<file path="config.mk">
export PLATFORM = asap7
export DESIGN_NAME = chunked_serial_adder_flat
export DESIGN_NICKNAME = d
export VERILOG_FILES = /design/src/rtl/chunked_serial_adder_if.sv /design/src/rtl/chunked_serial_adder.sv /design/src/flat_wrapper.sv
export SDC_FILE = /design/constraint.sdc
export NUM_CORES = 1
export LEC_CHECK = 0
export ABC_CLOCK_PERIOD_IN_PS = 280
export BUFFER_PORTS_ARGS = -buffer_cell BUFx3_ASAP7_75t_R
export CAP_MARGIN = 20
export CORE_MARGIN = 2.5
export CORE_UTILIZATION = 53
export CORNER = BC
export CTS_BUF_LIST = BUFx4_ASAP7_75t_R
export DETAILED_ROUTE_END_ITERATION = 12
export GPL_TIMING_DRIVEN = 0
export PLACE_DENSITY = 0.84
export SLEW_MARGIN = 20
export SYNTH_ARGS = -nofsm -noshare
export SYNTH_HDL_FRONTEND = slang
export SYNTH_SLANG_ARGS = --single-unit
</file>
<file path="constraint.sdc">
# times in ps, capacitances in fF
create_clock -name clk -period 280 [get_ports clk]
set_input_delay 14 -clock clk [delete_from_list [all_inputs] [get_ports clk]]
set_output_delay 14 -clock clk [all_outputs]
set_load 1 [all_outputs]
</file>
<file path="src/rtl/chunked_serial_adder_if.sv">
// Operand/result handshake bundle for chunked_serial_adder.
// The sub signal exists only when ADDER_SUB_EN is defined.
interface chunked_serial_adder_if #(
  parameter int WIDTH = 16
);
  logic             in_valid;
  logic             in_ready;
  logic [WIDTH-1:0] A;
  logic [WIDTH-1:0] B;
  logic             Ci;
`ifdef ADDER_SUB_EN
  logic             sub;
`endif
  logic             out_valid;
  logic             out_ready;
  logic [WIDTH-1:0] S;
  logic             Co;
  logic             V;

  modport slave (
    input  in_valid, A, B, Ci, out_ready,
`ifdef ADDER_SUB_EN
    input  sub,
`endif
    output in_ready, out_valid, S, Co, V
  );

  modport master (
    output in_valid, A, B, Ci, out_ready,
`ifdef ADDER_SUB_EN
    output sub,
`endif
    input  in_ready, out_valid, S, Co, V
  );
endinterface

</file>
<file path="src/rtl/chunked_serial_adder.sv">
// Multi-cycle adder: CHUNK bits per RUN cycle with a registered inter-chunk carry.
// Define ADDER_SUB_EN to add the sub port (A - B via ~B and forced carry-in).
module chunked_serial_adder #(
  parameter int WIDTH = 16,
  parameter int CHUNK = 4
) (
  input  logic                   clk,
  input  logic                   rst_n,
  chunked_serial_adder_if.slave  bus
);
  localparam int N  = WIDTH / CHUNK;
  localparam int CW = (N > 1) ? $clog2(N) : 1;
  localparam logic [CW-1:0] LAST = CW'(N - 1);

  typedef enum logic [1:0] {IDLE, RUN, DONE} state_t;

  state_t           r_state;
  state_t           w_state_next;
  logic [WIDTH-1:0] r_op_a;
  logic [WIDTH-1:0] r_op_b;
  logic [WIDTH-1:0] r_s;
  logic             r_carry;
  logic             r_co;
  logic             r_v;
  logic [CW-1:0]    r_cnt;

  logic             w_accept;
  logic             w_sub;
  logic [WIDTH-1:0] w_b_lat;
  logic             w_cin_lat;
  logic [CHUNK-1:0] w_a;
  logic [CHUNK-1:0] w_b;
  logic [CHUNK-1:0] w_s;
  logic             w_c;
  logic             w_msb_cin;

`ifdef ADDER_SUB_EN
  assign w_sub = bus.sub;
`else
  assign w_sub = 1'b0;
`endif

  assign w_b_lat   = w_sub ? ~bus.B : bus.B;
  assign w_cin_lat = w_sub ? 1'b1 : bus.Ci;
  assign w_accept  = (r_state == IDLE) && bus.in_valid;

  assign w_a = r_op_a[r_cnt*CHUNK +: CHUNK];
  assign w_b = r_op_b[r_cnt*CHUNK +: CHUNK];
  assign {w_c, w_s} = {1'b0, w_a} + {1'b0, w_b} + {{CHUNK{1'b0}}, r_carry};
  // Carry into the chunk MSB recovered from the MSB sum bit (valid for any CHUNK).
  assign w_msb_cin = w_a[CHUNK-1] ^ w_b[CHUNK-1] ^ w_s[CHUNK-1];

  always_ff @(posedge clk) begin
    if (!rst_n) r_state <= IDLE;
    else        r_state <= w_state_next;
  end

  always_comb begin
    w_state_next = r_state;
    case (r_state)
      IDLE:    if (bus.in_valid)   w_state_next = RUN;
      RUN:     if (r_cnt == LAST)  w_state_next = DONE;
      DONE:    if (bus.out_ready)  w_state_next = IDLE;
      default: w_state_next = IDLE;
    endcase
  end

  always_ff @(posedge clk) begin
    if (!rst_n) begin
      r_op_a  <= '0;
      r_op_b  <= '0;
      r_s     <= '0;
      r_carry <= 1'b0;
      r_co    <= 1'b0;
      r_v     <= 1'b0;
      r_cnt   <= '0;
    end else if (w_accept) begin
      r_op_a  <= bus.A;
      r_op_b  <= w_b_lat;
      r_carry <= w_cin_lat;
      r_cnt   <= '0;
    end else if (r_state == RUN) begin
      r_s[r_cnt*CHUNK +: CHUNK] <= w_s;
      r_carry <= w_c;
      if (r_cnt == LAST) begin
        r_co <= w_c;
        r_v  <= w_msb_cin ^ w_c;
      end else begin
        r_cnt <= r_cnt + CW'(1);
      end
    end
  end

  assign bus.in_ready  = (r_state == IDLE);
  assign bus.out_valid = (r_state == DONE);
  assign bus.S         = r_s;
  assign bus.Co        = r_co;
  assign bus.V         = r_v;
endmodule

</file>
<file path="src/flat_wrapper.sv">
// flat-port wrapper written by rule: the top's interface ports become plain ports
module chunked_serial_adder_flat 
#(
  parameter int WIDTH = 16,
  parameter int CHUNK = 4
)
  (clk, rst_n, bus_in_valid, bus_A, bus_B, bus_Ci, bus_out_ready, bus_in_ready, bus_out_valid, bus_S, bus_Co, bus_V);
  chunked_serial_adder_if #(.WIDTH(WIDTH)) bus_i ();
  input  logic clk;
  input  logic rst_n;
  input wire logic [$bits(bus_i.in_valid)-1:0] bus_in_valid;
  input wire logic [$bits(bus_i.A)-1:0] bus_A;
  input wire logic [$bits(bus_i.B)-1:0] bus_B;
  input wire logic [$bits(bus_i.Ci)-1:0] bus_Ci;
  input wire logic [$bits(bus_i.out_ready)-1:0] bus_out_ready;
  output wire logic [$bits(bus_i.in_ready)-1:0] bus_in_ready;
  output wire logic [$bits(bus_i.out_valid)-1:0] bus_out_valid;
  output wire logic [$bits(bus_i.S)-1:0] bus_S;
  output wire logic [$bits(bus_i.Co)-1:0] bus_Co;
  output wire logic [$bits(bus_i.V)-1:0] bus_V;
  assign bus_i.in_valid = bus_in_valid;
  assign bus_i.A = bus_A;
  assign bus_i.B = bus_B;
  assign bus_i.Ci = bus_Ci;
  assign bus_i.out_ready = bus_out_ready;
  assign bus_in_ready = bus_i.in_ready;
  assign bus_out_valid = bus_i.out_valid;
  assign bus_S = bus_i.S;
  assign bus_Co = bus_i.Co;
  assign bus_V = bus_i.V;
  chunked_serial_adder #(.WIDTH(WIDTH), .CHUNK(CHUNK)) u_core (.clk(clk), .rst_n(rst_n), .bus(bus_i));
endmodule
</file>
* Word level (Yosys, flattened, before mapping)
Index checks and enable logic that the tools add are counted.
** Word-level totals
- Register bits :: 55
- Bits of input ports :: 37
- Output and inout bits :: 20
- Logic and storage cells :: 43
** Operators by class
- $add $sub $neg :: 4
- Equality and inequality tests :: 6
- Shift-type cells :: 4
- Mux-type cells :: 7
- Bitwise operators :: 6
- Reductions and logical operators :: 8
** Operators with widths (number)
- $neg 4->34 :: 1
- $shift 4x34->16 const A :: 1
- $shiftx 4x34->16 :: 1
- $shiftx 16x5->4 :: 2
- $bwmux 16 :: 1
- $mux 2 :: 3
- $pmux 2 s3 :: 1
- $reduce_and 3->1 :: 2
- $add 4x4->5 :: 1
- $add 5x1->5 :: 1
- $eq 2x2->1 const B :: 2
- $ne 2x2->1 const B :: 2
- $reduce_and 2->1 :: 2
- $not 1->1 :: 3
- $xor 1x1->1 :: 3
- $add 2x1->2 const B :: 1
- $eq 2x1->1 const B :: 1
- $logic_not 2->1 :: 1
- $mux 1 :: 2
- $ne 2x1->1 const B :: 1
- $reduce_bool 2->1 :: 1
- $reduce_or 2->1 :: 1
- $logic_and 1x1->1 :: 1

* Depth between registers and ports, before layout
Gate-level depths: netlist of the first run.
- Depth after elaboration :: 5
- Depth in mapped cells :: 13
- Depth with buffers taken out :: 10

* Worst setup path before layout of the first run
Ideal clock, no wire load.
- Path kind :: flip-flop to flip-flop
- Start :: reg u_core.r_cnt[1]
- End :: reg u_core.r_v (netlist: u_core.bus.V)
- Setup time :: 15.2 ps
- Data arrival time :: 277.6 ps
- Data required time :: 264.8 ps
- Path slack :: -12.8 ps
- Stages on the path, launching flop included :: 13
- Path buffers :: 3
- Clock period less this slack :: 292.8 ps
- Cells stage by stage :: DFFHQNx1 BUFx6f BUFx12f BUFx2 AND2x2 AO21x1 OA21x2 FAx1 INVx1 FAx1 AO221x2 AND4x1 OA31x2
** Between the ends
- Word-level cells in the longest chain between the ends :: 5
- Elaborated cells between the ends (all ways) :: 9
- Classes of those cells :: 2 x add/sub; 1 x eq/ne; 2 x shift; 3 x bitwise; 1 x reduce/logical
** RTL lines
- from (decl) :: RTL line chunked_serial_adder.sv:25 : logic [CW-1:0] r_cnt;
- from (signal assigned) :: RTL line chunked_serial_adder.sv:89 : r_cnt <= r_cnt + CW'(1);
- $shiftx 16x5->4 (on tied branches) :: RTL line chunked_serial_adder.sv:47, chunked_serial_adder.sv:48
- $add 4x4->5 :: RTL line chunked_serial_adder.sv:49 : assign {w_c, w_s} = {1'b0, w_a} + {1'b0, w_b} + {{CHUNK{1'b0}}, r_carry};
- $add 5x1->5 :: RTL line chunked_serial_adder.sv:49
- $xor 1x1->1 :: RTL line chunked_serial_adder.sv:51 : assign w_msb_cin = w_a[CHUNK-1] ^ w_b[CHUNK-1] ^ w_s[CHUNK-1];
- $xor 1x1->1 :: RTL line chunked_serial_adder.sv:87 : r_v <= w_msb_cin ^ w_c;
- to (signal assigned) :: RTL line chunked_serial_adder.sv:87
- to (decl) :: RTL line chunked_serial_adder.sv:24 : logic r_v;
Several ways; a longest one is shown, not always the timed one.
A chain may end at the register's enable or synchronous reset.

* Worst setup path in the final report of the first run
Ends and elaborated chain as after synthesis.

==> flow_summary_export.csv, run 1 <==
group,metric,value,unit
hold_path,hp-class,"in2reg",
grt,grt_pass1_wl,1520,um
route,firstDrtPassIters,4,
yosys,syn-cell-area,42.0,um^2
grt,grt_pass1_vias,3064,
floorplanning,die-area,193,um^2
clocking,cts.clk_slew.worst_paths,25,ps
power_and_ir_drop,p_per_area,12400,mW/mm^2
sta,relSlewSlack,0.792,
worst_setup_path,cp_cell_sequence,"BUFx6f > BUFx6f > INVx6 > AO21x1 > OA21x2 > FAx1 > INVx1 > FAx1 > AO221x2 > AND4x1 > OA31x2",
power_and_ir_drop,peakVddDrop,0.00350,V
placement,place_inst,423,
route,wl_per_cell,1.88,um
yosys,synth_top_area_frac,0.382,
yosys,synth_top_area_cell,"DFFHQNx1",
route,vias_per_cell,6.49,
yosys,synth.distinct_cells,35,
floorplanning,die_h,13.9,um
finish,nets,481,
worst_setup_path,r2r-start,"u_core.r_cnt[1]",
placement,gp_congestion,0.541,
yosys,seq_area_frac_synth,0.382,
finish,area_delta_synth_final,31.8,%
route,wl_m3,440,um
outcome,outcome,"finished clean",
worst_setup_path,required,319,ps
yosys,synth_fp_nets,342,
worst_setup_path,reg2regPathDepth,11,
sta,tightest_slew,66.4,ps
clocking,cts_tree,"built",
finish,final_common_cell,"BUFx2",
grt,grt.total_usage,0.0595,
sta,min_period,270,ps
yosys,syn_inst,303,
finish,num-fill-cells,374,
grt,overflow,0,
yosys,synth-seq-cells,55,
worst_setup_path,crit_buf_inv,4,
floorplanning,io_pins,57,
yosys,synth_area_leaders,"DFFHQNx1, OA211x2, NAND2x1",
floorplanning,placementRows,32,
sta,setup_slack,9.70,ps
yosys,syn_avg_cell_area,0.139,um^2
worst_setup_path,crit_type,"reg2reg",
floorplanning,die_x,13.9,um
placement,io_buffers,56,
yosys,ys_warn_count,1,
placement,placed_cell_area,49.0,um^2
placement,preCtsSetupSlack,-18.8,ps
finish,utilization,0.723,
worst_setup_path,crit-reg2reg-capture,"u_core.bus.V",
route,wl_m4,113,um
clocking,h-tree-depth,2,
sta,finClkSkew,5.31,ps
route,drt_iter0_drc,36,
hold_path,min_to,"u_core.r_cnt[0]",
worst_setup_path,crit_family,"compound AO/OA/AOI/OAI gates",
power_and_ir_drop,leakage,37.5,nW
finish,layout.cells.non_filler,507,
sta,setup_violations,0,
finish,post-route-cell-area,55.3,um^2
worst_setup_path,cp.arrival,309,ps
sta,max_freq,3700,MHz
finish,final_cell_mix,"BUFx2, BUFx3, DFFHQNx1",
finish,antenna_cells,0,
route,wirelength,953,um
worst_setup_path,end_kind,"flip-flop",
worst_setup_path,cp_max_fo,17,
clocking,clockBufferDepth,2,
worst_setup_path,cp_slowest_cell,"DFFHQNx1",
hold_path,hold_depth,3,
clocking,insertion_delay,47,ps
power_and_ir_drop,total_power,689,uW
sta,rsz0062_at_grt,"false",
clocking,cts_buffers,5,
route,vias,3290,
route,wl_m2,371,um
route,drtAntennaViolNets,0,
clocking,cts.sink_count,55,
route,drc,0,
worst_setup_path,startpoint_type,"flip-flop",
floorplanning,start_util,0.549,
sta,final_hold_viol_count,0,
route,top_layer_used,"M5",
hold_path,worstHoldStart,"rst_n",
floorplanning,core-area,76.5,um^2
worst_setup_path,r2r_slack,10,ps
sta,finalCritPeriodShare,0.965,
clocking,cts-root-buf,"BUFx4",
placement,dp.final_hpwl,690,um
worst_setup_path,slowest_delay,45,ps
job,drv_cap,0,
finish,drive_gt1_frac,0.591,
grt,grt_max_degree,20,
sta,slew_violations,0,
## Yosys cell counts
cell and number:
INVx1 30, BUFx2 16, AOI211x1 8, AO221x2 1, AND2x2 14, NAND2x1 44
OA21x2 6, AO21x2 2, AO211x2 8, DFFHQNx1 55, INVx3 1, BUFx4f 2
XNOR2x2 2, OR4x1 3, AND4x1 4, BUFx6f 2, FAx1 2, MAJx2 1
AND3x2 1, AOI22x1 1, AO21x1 13, AND4x2 1, AND3x1 6, OR2x2 6
AOI21x1 6, OA31x2 5, BUFx12f 2, NOR3x2 1, OR3x1 5, BUFx3 1
OA211x2 49, INVx5 1, NOR2x1 2, OAI21x1 1, XNOR2x1 1
## kinds of logic after synthesis
family,synth area share
xor+xnor,0.0118
compound gates,0.313
fa+ha+maj,0.0129
flops,0.382
simple gates,0.190
buf+inv,0.0903
## worst max path at each step
stage / slack [ps] / from / depth (start not counted) / end
3_3_place_gp: -15 / u_core.r_cnt[1] / 11 / u_core.bus.S[5]
5_1_grt: 0.5 / u_core.r_cnt[1] / 11 / u_core.bus.V
4_1_cts: 7 / u_core.r_cnt[1] / 13 / u_core.bus.V
3_5_place_dp: -19 / u_core.r_cnt[1] / 11 / u_core.bus.S[5]
6_report: 10 / u_core.r_cnt[1] / 11 / u_core.bus.V
2_1_floorplan: 0.1 / u_core.r_cnt[1] / 12 / u_core.bus.V
## final cells by class
cell class                      count  area (um^2)  area share
Multi-Input combinational cell    193         22.2       0.401
Tap cell                           64         1.87      0.0337
Clock inverter                      2        0.204     0.00369
Inverter                           32         1.50      0.0271
Buffer                             20         2.04      0.0369
Timing Repair Buffer              135         10.9       0.196
Clock buffer                        6        0.612      0.0111
Sequential cell                    55         16.0       0.290
## what timing repair did
item	in CTS	in global routing
hold endpoints to repair	34	0
gates cloned	1	0
setup endpoints to repair	7	1
pin swaps	3	2
gates resized for setup	0	1
hold buffers	68	0
setup buffers	6	4
## per-stage QoR
stage / hold slack [ps] / setup TNS [ps]
after floorplan: 21.8 / 0
after global placement: 33.1 / -81.6
after detailed placement: 33.1 / -107
after CTS: 4.80 / 0
after global routing: 4.37 / 0
final: 4.02 / 0
## layer usage
| layer | track usage | vias up |
|---|---|---|
| M7 | 0 | - |
| M6 | 0 | 0 |
| M5 | 0.0166 | 0 |
| M4 | 0.0240 | 21 |
| M3 | 0.115 | 200 |
| M2 | 0.133 | 1741 |
| M1 | - | 1328 |
## state kept, by name, summed over array words and instances, names as in the netlist
name            count
u_core.r_state      2
u_core.r_carry      1
u_core.r_op_a      16
u_core.bus.S       16
u_core.r_op_b      16
u_core.bus.Co       1
u_core.bus.V        1
u_core.r_cnt        2
## worst register-to-register path: cells and delay by family, from the launching register on
kind / cells / stage delay, ps
adders and majority gates: 2 / 46
and+or+nand+nor: 1 / 23
AOI/OAI and AO/OA: 4 / 90
DFF: 1 / 45
buffers and inverters: 4 / 60
## where the power goes
| part | internal [mW] | leakage (nW) | switching (mW) |
|---|---|---|---|
| clock network | 0.0578 | 0.620 | 0.104 |
| registers | 0.319 | 8.92 | 0.0154 |
| logic | 0.109 | 28.0 | 0.0842 |
| total | 0.486 | 37.5 | 0.203 |
(Power assumes the default switching activity.)
==> inputs of run 2 (changes only) <==
HOLD_SLACK_MARGIN = 8.0   (was default)
==> flow_summary_export.csv, run 2 (synthesis gave the netlist of run 1 again) <==
group,metric,value,unit
outcome,outcome,"finished clean",
clocking,clockBufferDepth,2,
clocking,cts_tree,"built",
power_and_ir_drop,p_int,487,uW
hold_path,min_to,"u_core.r_op_a[9]",
power_and_ir_drop,leakage,38.1,nW
floorplanning,core-area,76.5,um^2
sta,finalSetupTns,0,ps
worst_setup_path,end_kind,"flip-flop",
finish,final_common_cell,"BUFx2",
hold_path,hp-class,"in2reg",
power_and_ir_drop,p_comb_frac,0.284,
sta,max_freq,3660,MHz
floorplanning,start_util,0.549,
clocking,cts_buffers,5,
grt,grt.total_usage,0.0600,
power_and_ir_drop,sequentialPowerShare,0.485,
clocking,insertion_delay,46,ps
worst_setup_path,crit-reg2reg-capture,"u_core.bus.S[14]",
job,drv_cap,0,
power_and_ir_drop,power_switching,203,uW
placement,gp_congestion,0.541,
power_and_ir_drop,p_per_area,12300,mW/mm^2
worst_setup_path,crit_type,"reg2reg",
grt,overflow,0,
placement,preCtsSetupSlack,-18.8,ps
worst_setup_path,slowest_delay,45,ps
worst_setup_path,cp_cell_sequence,"BUFx6f > BUFx6f > INVx8 > AO21x1 > OA21x2 > FAx1 > INVx1 > FAx1 > BUFx3 > BUFx3 > XNOR2x2 > OA211x2",
worst_setup_path,r2r-start,"u_core.r_cnt[1]",
sta,finClkSkew,4.62,ps
route,drt_iter0_drc,44,
worst_setup_path,cp.arrival,310,ps
sta,relSlewSlack,0.793,
hold_path,worstHoldStart,"bus_A[9]",
sta,final_hold_viol_count,0,
route,wirelength,964,um
finish,drive_gt1_frac,0.598,
clocking,cts.sink_count,55,
route,wl_per_cell,1.88,um
worst_setup_path,crit_buf_inv,6,
clocking,h-tree-depth,2,
floorplanning,io_pins,57,
power_and_ir_drop,switching_share,0.294,
placement,dp.final_hpwl,690,um
route,firstDrtPassIters,4,
sta,setup_violations,0,
route,vias_per_cell,6.39,
placement,io_buffers,56,
worst_setup_path,r2r_slack,7,ps
grt,grt_max_degree,20,
worst_setup_path,cp_max_fo,17,
finish,num-fill-cells,361,
floorplanning,placementRows,32,
sta,setup_slack,7.11,ps
route,vias,3283,
route,drtAntennaViolNets,0,
clocking,cts.clk_slew.worst_paths,25,ps
worst_setup_path,cp_slowest_cell,"DFFHQNx1",
finish,area_delta_synth_final,33.2,%
clocking,cts-root-buf,"BUFx4",
finish,antenna_cells,0,
finish,final_cell_mix,"BUFx2, BUFx3, DFFHQNx1",
sta,tightest_slew,66.2,ps
hold_path,hold_depth,4,
finish,utilization,0.731,
worst_setup_path,crit_family,"buffers and inverters",
floorplanning,die_h,13.9,um
finish,regArea,16.0,um^2
worst_setup_path,reg2regPathDepth,12,
worst_setup_path,startpoint_type,"flip-flop",
sta,slew_violations,0,
route,drc,0,
power_and_ir_drop,peakVddDrop,0.00421,V
sta,finalCritPeriodShare,0.975,
sta,min_period,273,ps
grt,grt_pass1_wl,1540,um
floorplanning,die-area,193,um^2
power_and_ir_drop,p_clk_frac,0.231,
finish,multi_input_area,22.2,um^2
grt,grt_pass1_vias,3093,
floorplanning,die_x,13.9,um
worst_setup_path,required,317,ps
finish,nets,488,
-- run 2: cell types whose count changed in the layout (fill, tap and decap cells not counted) --
cell / previous run / this run
BUFx2: 83 / 88
BUFx3: 66 / 68
INVx6: 2 / 1
INVx8: 0 / 1
-- run 2: worst max path at each step --
| stage | start | to | slack, ps | depth (start not counted) |
|---|---|---|---|---|
| after global routing | u_core.r_cnt[1] | u_core.r_carry | -0.7 | 12 |
| final | u_core.r_cnt[1] | u_core.bus.S[14] | 7 | 12 |
| after global placement | u_core.r_cnt[1] | u_core.bus.S[5] | -15 | 11 |
| after floorplan | u_core.r_cnt[1] | u_core.bus.V | 0.1 | 12 |
| after CTS | u_core.r_cnt[1] | u_core.r_carry | 7 | 12 |
| after detailed placement | u_core.r_cnt[1] | u_core.bus.S[5] | -19 | 11 |
-- run 2: through the flow --
stage	cells	hold slack [ps]	total power, mW	instance area, um^2
after floorplan	303	21.8	0.476	42.2
after global placement	423	33.1	0.511	49.0
after detailed placement	423	33.1	0.512	49.0
after CTS	508	9.12	0.686	55.3
after global routing	514	8.47	0.708	55.9
final	514	8.61	0.690	55.9
-- run 2: repair_timing --
action,in CTS,in global routing
endpoints found under the setup margin,7,2
setup buffers,6,6
gates cloned,1,0
endpoints found under the hold margin,37,0
resized for setup,0,3
hold buffers,73,0
pin swaps,3,4
-- run 2: power by group through the flow --
stage,logic (mW),registers (mW),clock network (mW)
3_5_place_dp,0.166,0.346,0
6_report,0.196,0.334,0.160
2_1_floorplan,0.132,0.344,0
4_1_cts,0.192,0.334,0.160
5_1_grt,0.203,0.336,0.169
3_3_place_gp,0.165,0.346,0
-- run 2: final cells by class --
cell class              instances  share of cell area
well taps                      64              0.0334
flip-flops and latches         55               0.287
multi-input cells             193               0.397
repair buffers                142               0.204
clock buffers                   6              0.0110
plain buffers                  20              0.0365
clock inverters                 2             0.00365
inverters                      32              0.0274
-- run 2: metal layers --
layer / track usage / vias up / wire length, um
M1: - / 1342 / -
M2: 0.136 / 1715 / 378
M3: 0.116 / 203 / 444
M4: 0.0224 / 23 / 112
M5: 0.0166 / 0 / 28
M6: 0 / 0 / 0
M7: 0 / - / 0
-- run 2: worst register-to-register path: stages, from the launching register on --
cell and delay, ps:
DFFHQNx1 45, BUFx6f 16, BUFx6f 15, INVx8 12
AO21x1 21, OA21x2 19, FAx1 23, INVx1 17
FAx1 23, BUFx3 18, BUFx3 12, XNOR2x2 24
OA211x2 20
==> inputs of run 3 (changes only) <==
GPL_TIMING_DRIVEN = default   (was 0)
==> flow_summary_export.csv, run 3 (synthesis gave the netlist of run 1 again) <==
group,metric,value,unit
sta,whs,8.71,ps
clocking,cts-root-buf,"BUFx4",
worst_setup_path,crit_type,"reg2reg",
hold_path,worstHoldStart,"bus_in_valid",
worst_setup_path,end_kind,"flip-flop",
worst_setup_path,cp_cell_sequence,"BUFx6f > NAND2x1 > OA211x2 > INVx1 > OA21x2 > FAx1 > INVx1 > BUFx3 > AND3x1 > OR4x1 > AND4x1 > OA31x2",
clocking,h-tree-depth,2,
sta,finClkSkew,4.17,ps
grt,grt_max_degree,51,
sta,relSlewSlack,0.703,
placement,dp.final_hpwl,647,um
clocking,cts_buffers,5,
worst_setup_path,crit-reg2reg-capture,"u_core.bus.V",
worst_setup_path,cp.arrival,309,ps
floorplanning,die_x,13.9,um
clocking,insertion_delay,46,ps
worst_setup_path,crit_path_start,"u_core.r_cnt[1]",
finish,drive_gt1_frac,0.573,
route,drt_iter0_drc,142,
worst_setup_path,reg2regPathDepth,12,
worst_setup_path,crit_path_frequent_cell,"INVx1",
sta,finalSetupTns,0,ps
finish,area_delta_synth_final,26.8,%
finish,layout.cells.non_filler,486,
worst_setup_path,required,318,ps
power_and_ir_drop,p_comb_frac,0.277,
route,firstDrtPassIters,4,
power_and_ir_drop,p_clk_frac,0.217,
worst_setup_path,cp_slowest_cell,"DFFHQNx1",
hold_path,min_to,"u_core.r_cnt[0]",
power_and_ir_drop,p_int,470,uW
worst_setup_path,r2r-start,"u_core.r_cnt[1]",
sta,min_period,271,ps
worst_setup_path,slowest_delay,45,ps
hold_path,hp-class,"in2reg",
placement,preCtsSetupSlack,4.09,ps
clocking,clockBufferDepth,2,
grt,grt_pass1_wl,1460,um
sta,final_hold_viol_count,0,
floorplanning,start_util,0.549,
clocking,cts.clk_slew.worst_paths,24,ps
finish,final_cell_mix,"BUFx2, BUFx3, DFFHQNx1",
sta,max_freq,3690,MHz
worst_setup_path,crit_buf_inv,4,
placement,place_inst,406,
floorplanning,placementRows,32,
job,drv_cap,0,
sta,setup_violations,0,
worst_setup_path,r2r_slack,9,ps
route,drc,0,
route,wl_per_cell,1.83,um
grt,overflow,0,
power_and_ir_drop,power_switching,192,uW
clocking,cts.sink_count,55,
power_and_ir_drop,p_per_area,12400,mW/mm^2
placement,gp_congestion,0.548,
clocking,cts_tree,"built",
sta,finalCritPeriodShare,0.968,
hold_path,hold_depth,3,
power_and_ir_drop,peakVddDrop,0.00350,V
finish,utilization,0.696,
sta,setup_slack,8.93,ps
clocking,cts_resized,0,
floorplanning,die-area,193,um^2
sta,slew_violations,0,
power_and_ir_drop,sequentialPowerShare,0.506,
worst_setup_path,crit_family,"buffers and inverters",
floorplanning,io_pins,57,
finish,final_common_cell,"BUFx2",
floorplanning,core-area,76.5,um^2
worst_setup_path,cp_max_fo,23,
finish,antenna_cells,0,
route,vias,3136,
grt,grt_pass1_vias,3087,
floorplanning,die_h,13.9,um
route,vias_per_cell,6.45,
grt,grt.total_usage,0.0563,
worst_setup_path,startpoint_type,"flip-flop",
sta,tightest_slew,95.1,ps
outcome,outcome,"finished clean",
route,wirelength,889,um
power_and_ir_drop,switching_share,0.291,
sta,rsz0062_at_grt,"false",
placement,io_buffers,56,
power_and_ir_drop,leakage,34.7,nW
route,drtAntennaViolNets,0,
finish,nets,460,
[run 3: layout make-up]
| type | instances | area, um^2 |
|---|---|---|
| timing repair buffer | 134 | 10.9 |
| clock buffer | 5 | 0.510 |
| inverter | 32 | 1.49 |
| multi-input combinational | 193 | 22.3 |
| clock inverter | 3 | 0.190 |
| sequential | 55 | 16.0 |
| tap | 64 | 1.87 |
| fill | 382 | 23.3 |
[run 3: worst max-delay path by stage]
stage	cells after the start	to
2_1_floorplan	12	u_core.bus.V
3_3_place_gp	10	u_core.bus.V
3_5_place_dp	10	u_core.bus.V
4_1_cts	10	u_core.bus.V
5_1_grt	12	u_core.bus.V
6_report	12	u_core.bus.V
[run 3: metrics by stage]
step | instance area (um^2) | power, mW
finish | 53.2 | 0.662
global route | 53.2 | 0.680
CTS | 53.1 | 0.661
detailed placement | 47.3 | 0.506
global placement | 47.3 | 0.505
floorplan | 42.2 | 0.476
[run 3: metal layers]
metal	vias to the layer above	routed length, um	share of wire	GRT usage
M1	1286	-	-	-
M2	1677	340	0.38	0.118
M3	153	419	0.47	0.110
M4	20	99	0.11	0.0289
M5	0	29	0.033	0.0172
M6	0	0	0	0
M7	-	0	0	0
[run 3: power groups by stage]
| stage | Sequential, mW | Clock (mW) | Combinational, mW |
|---|---|---|---|
| floorplan | 0.344 | 0 | 0.132 |
| global placement | 0.346 | 0 | 0.158 |
| detailed placement | 0.346 | 0 | 0.160 |
| CTS | 0.335 | 0.145 | 0.182 |
| global route | 0.336 | 0.151 | 0.192 |
| finish | 0.335 | 0.144 | 0.183 |
[run 3: repair_timing]
item                                    in CTS  in global routing
endpoints found under the setup margin       0                  1
endpoints found under the hold margin       35                  0
setup buffers                                0                  2
hold buffers                                70                  0
[run 3: worst reg2reg max path, stage delays in order, from the launching register on]
cell and delay, ps:
DFFHQNx1 45, BUFx6f 23, NAND2x1 11, OA211x2 25
INVx1 6, OA21x2 18, FAx1 21, INVx1 22
BUFx3 17, AND3x1 16, OR4x1 16, AND4x1 25
OA31x2 21
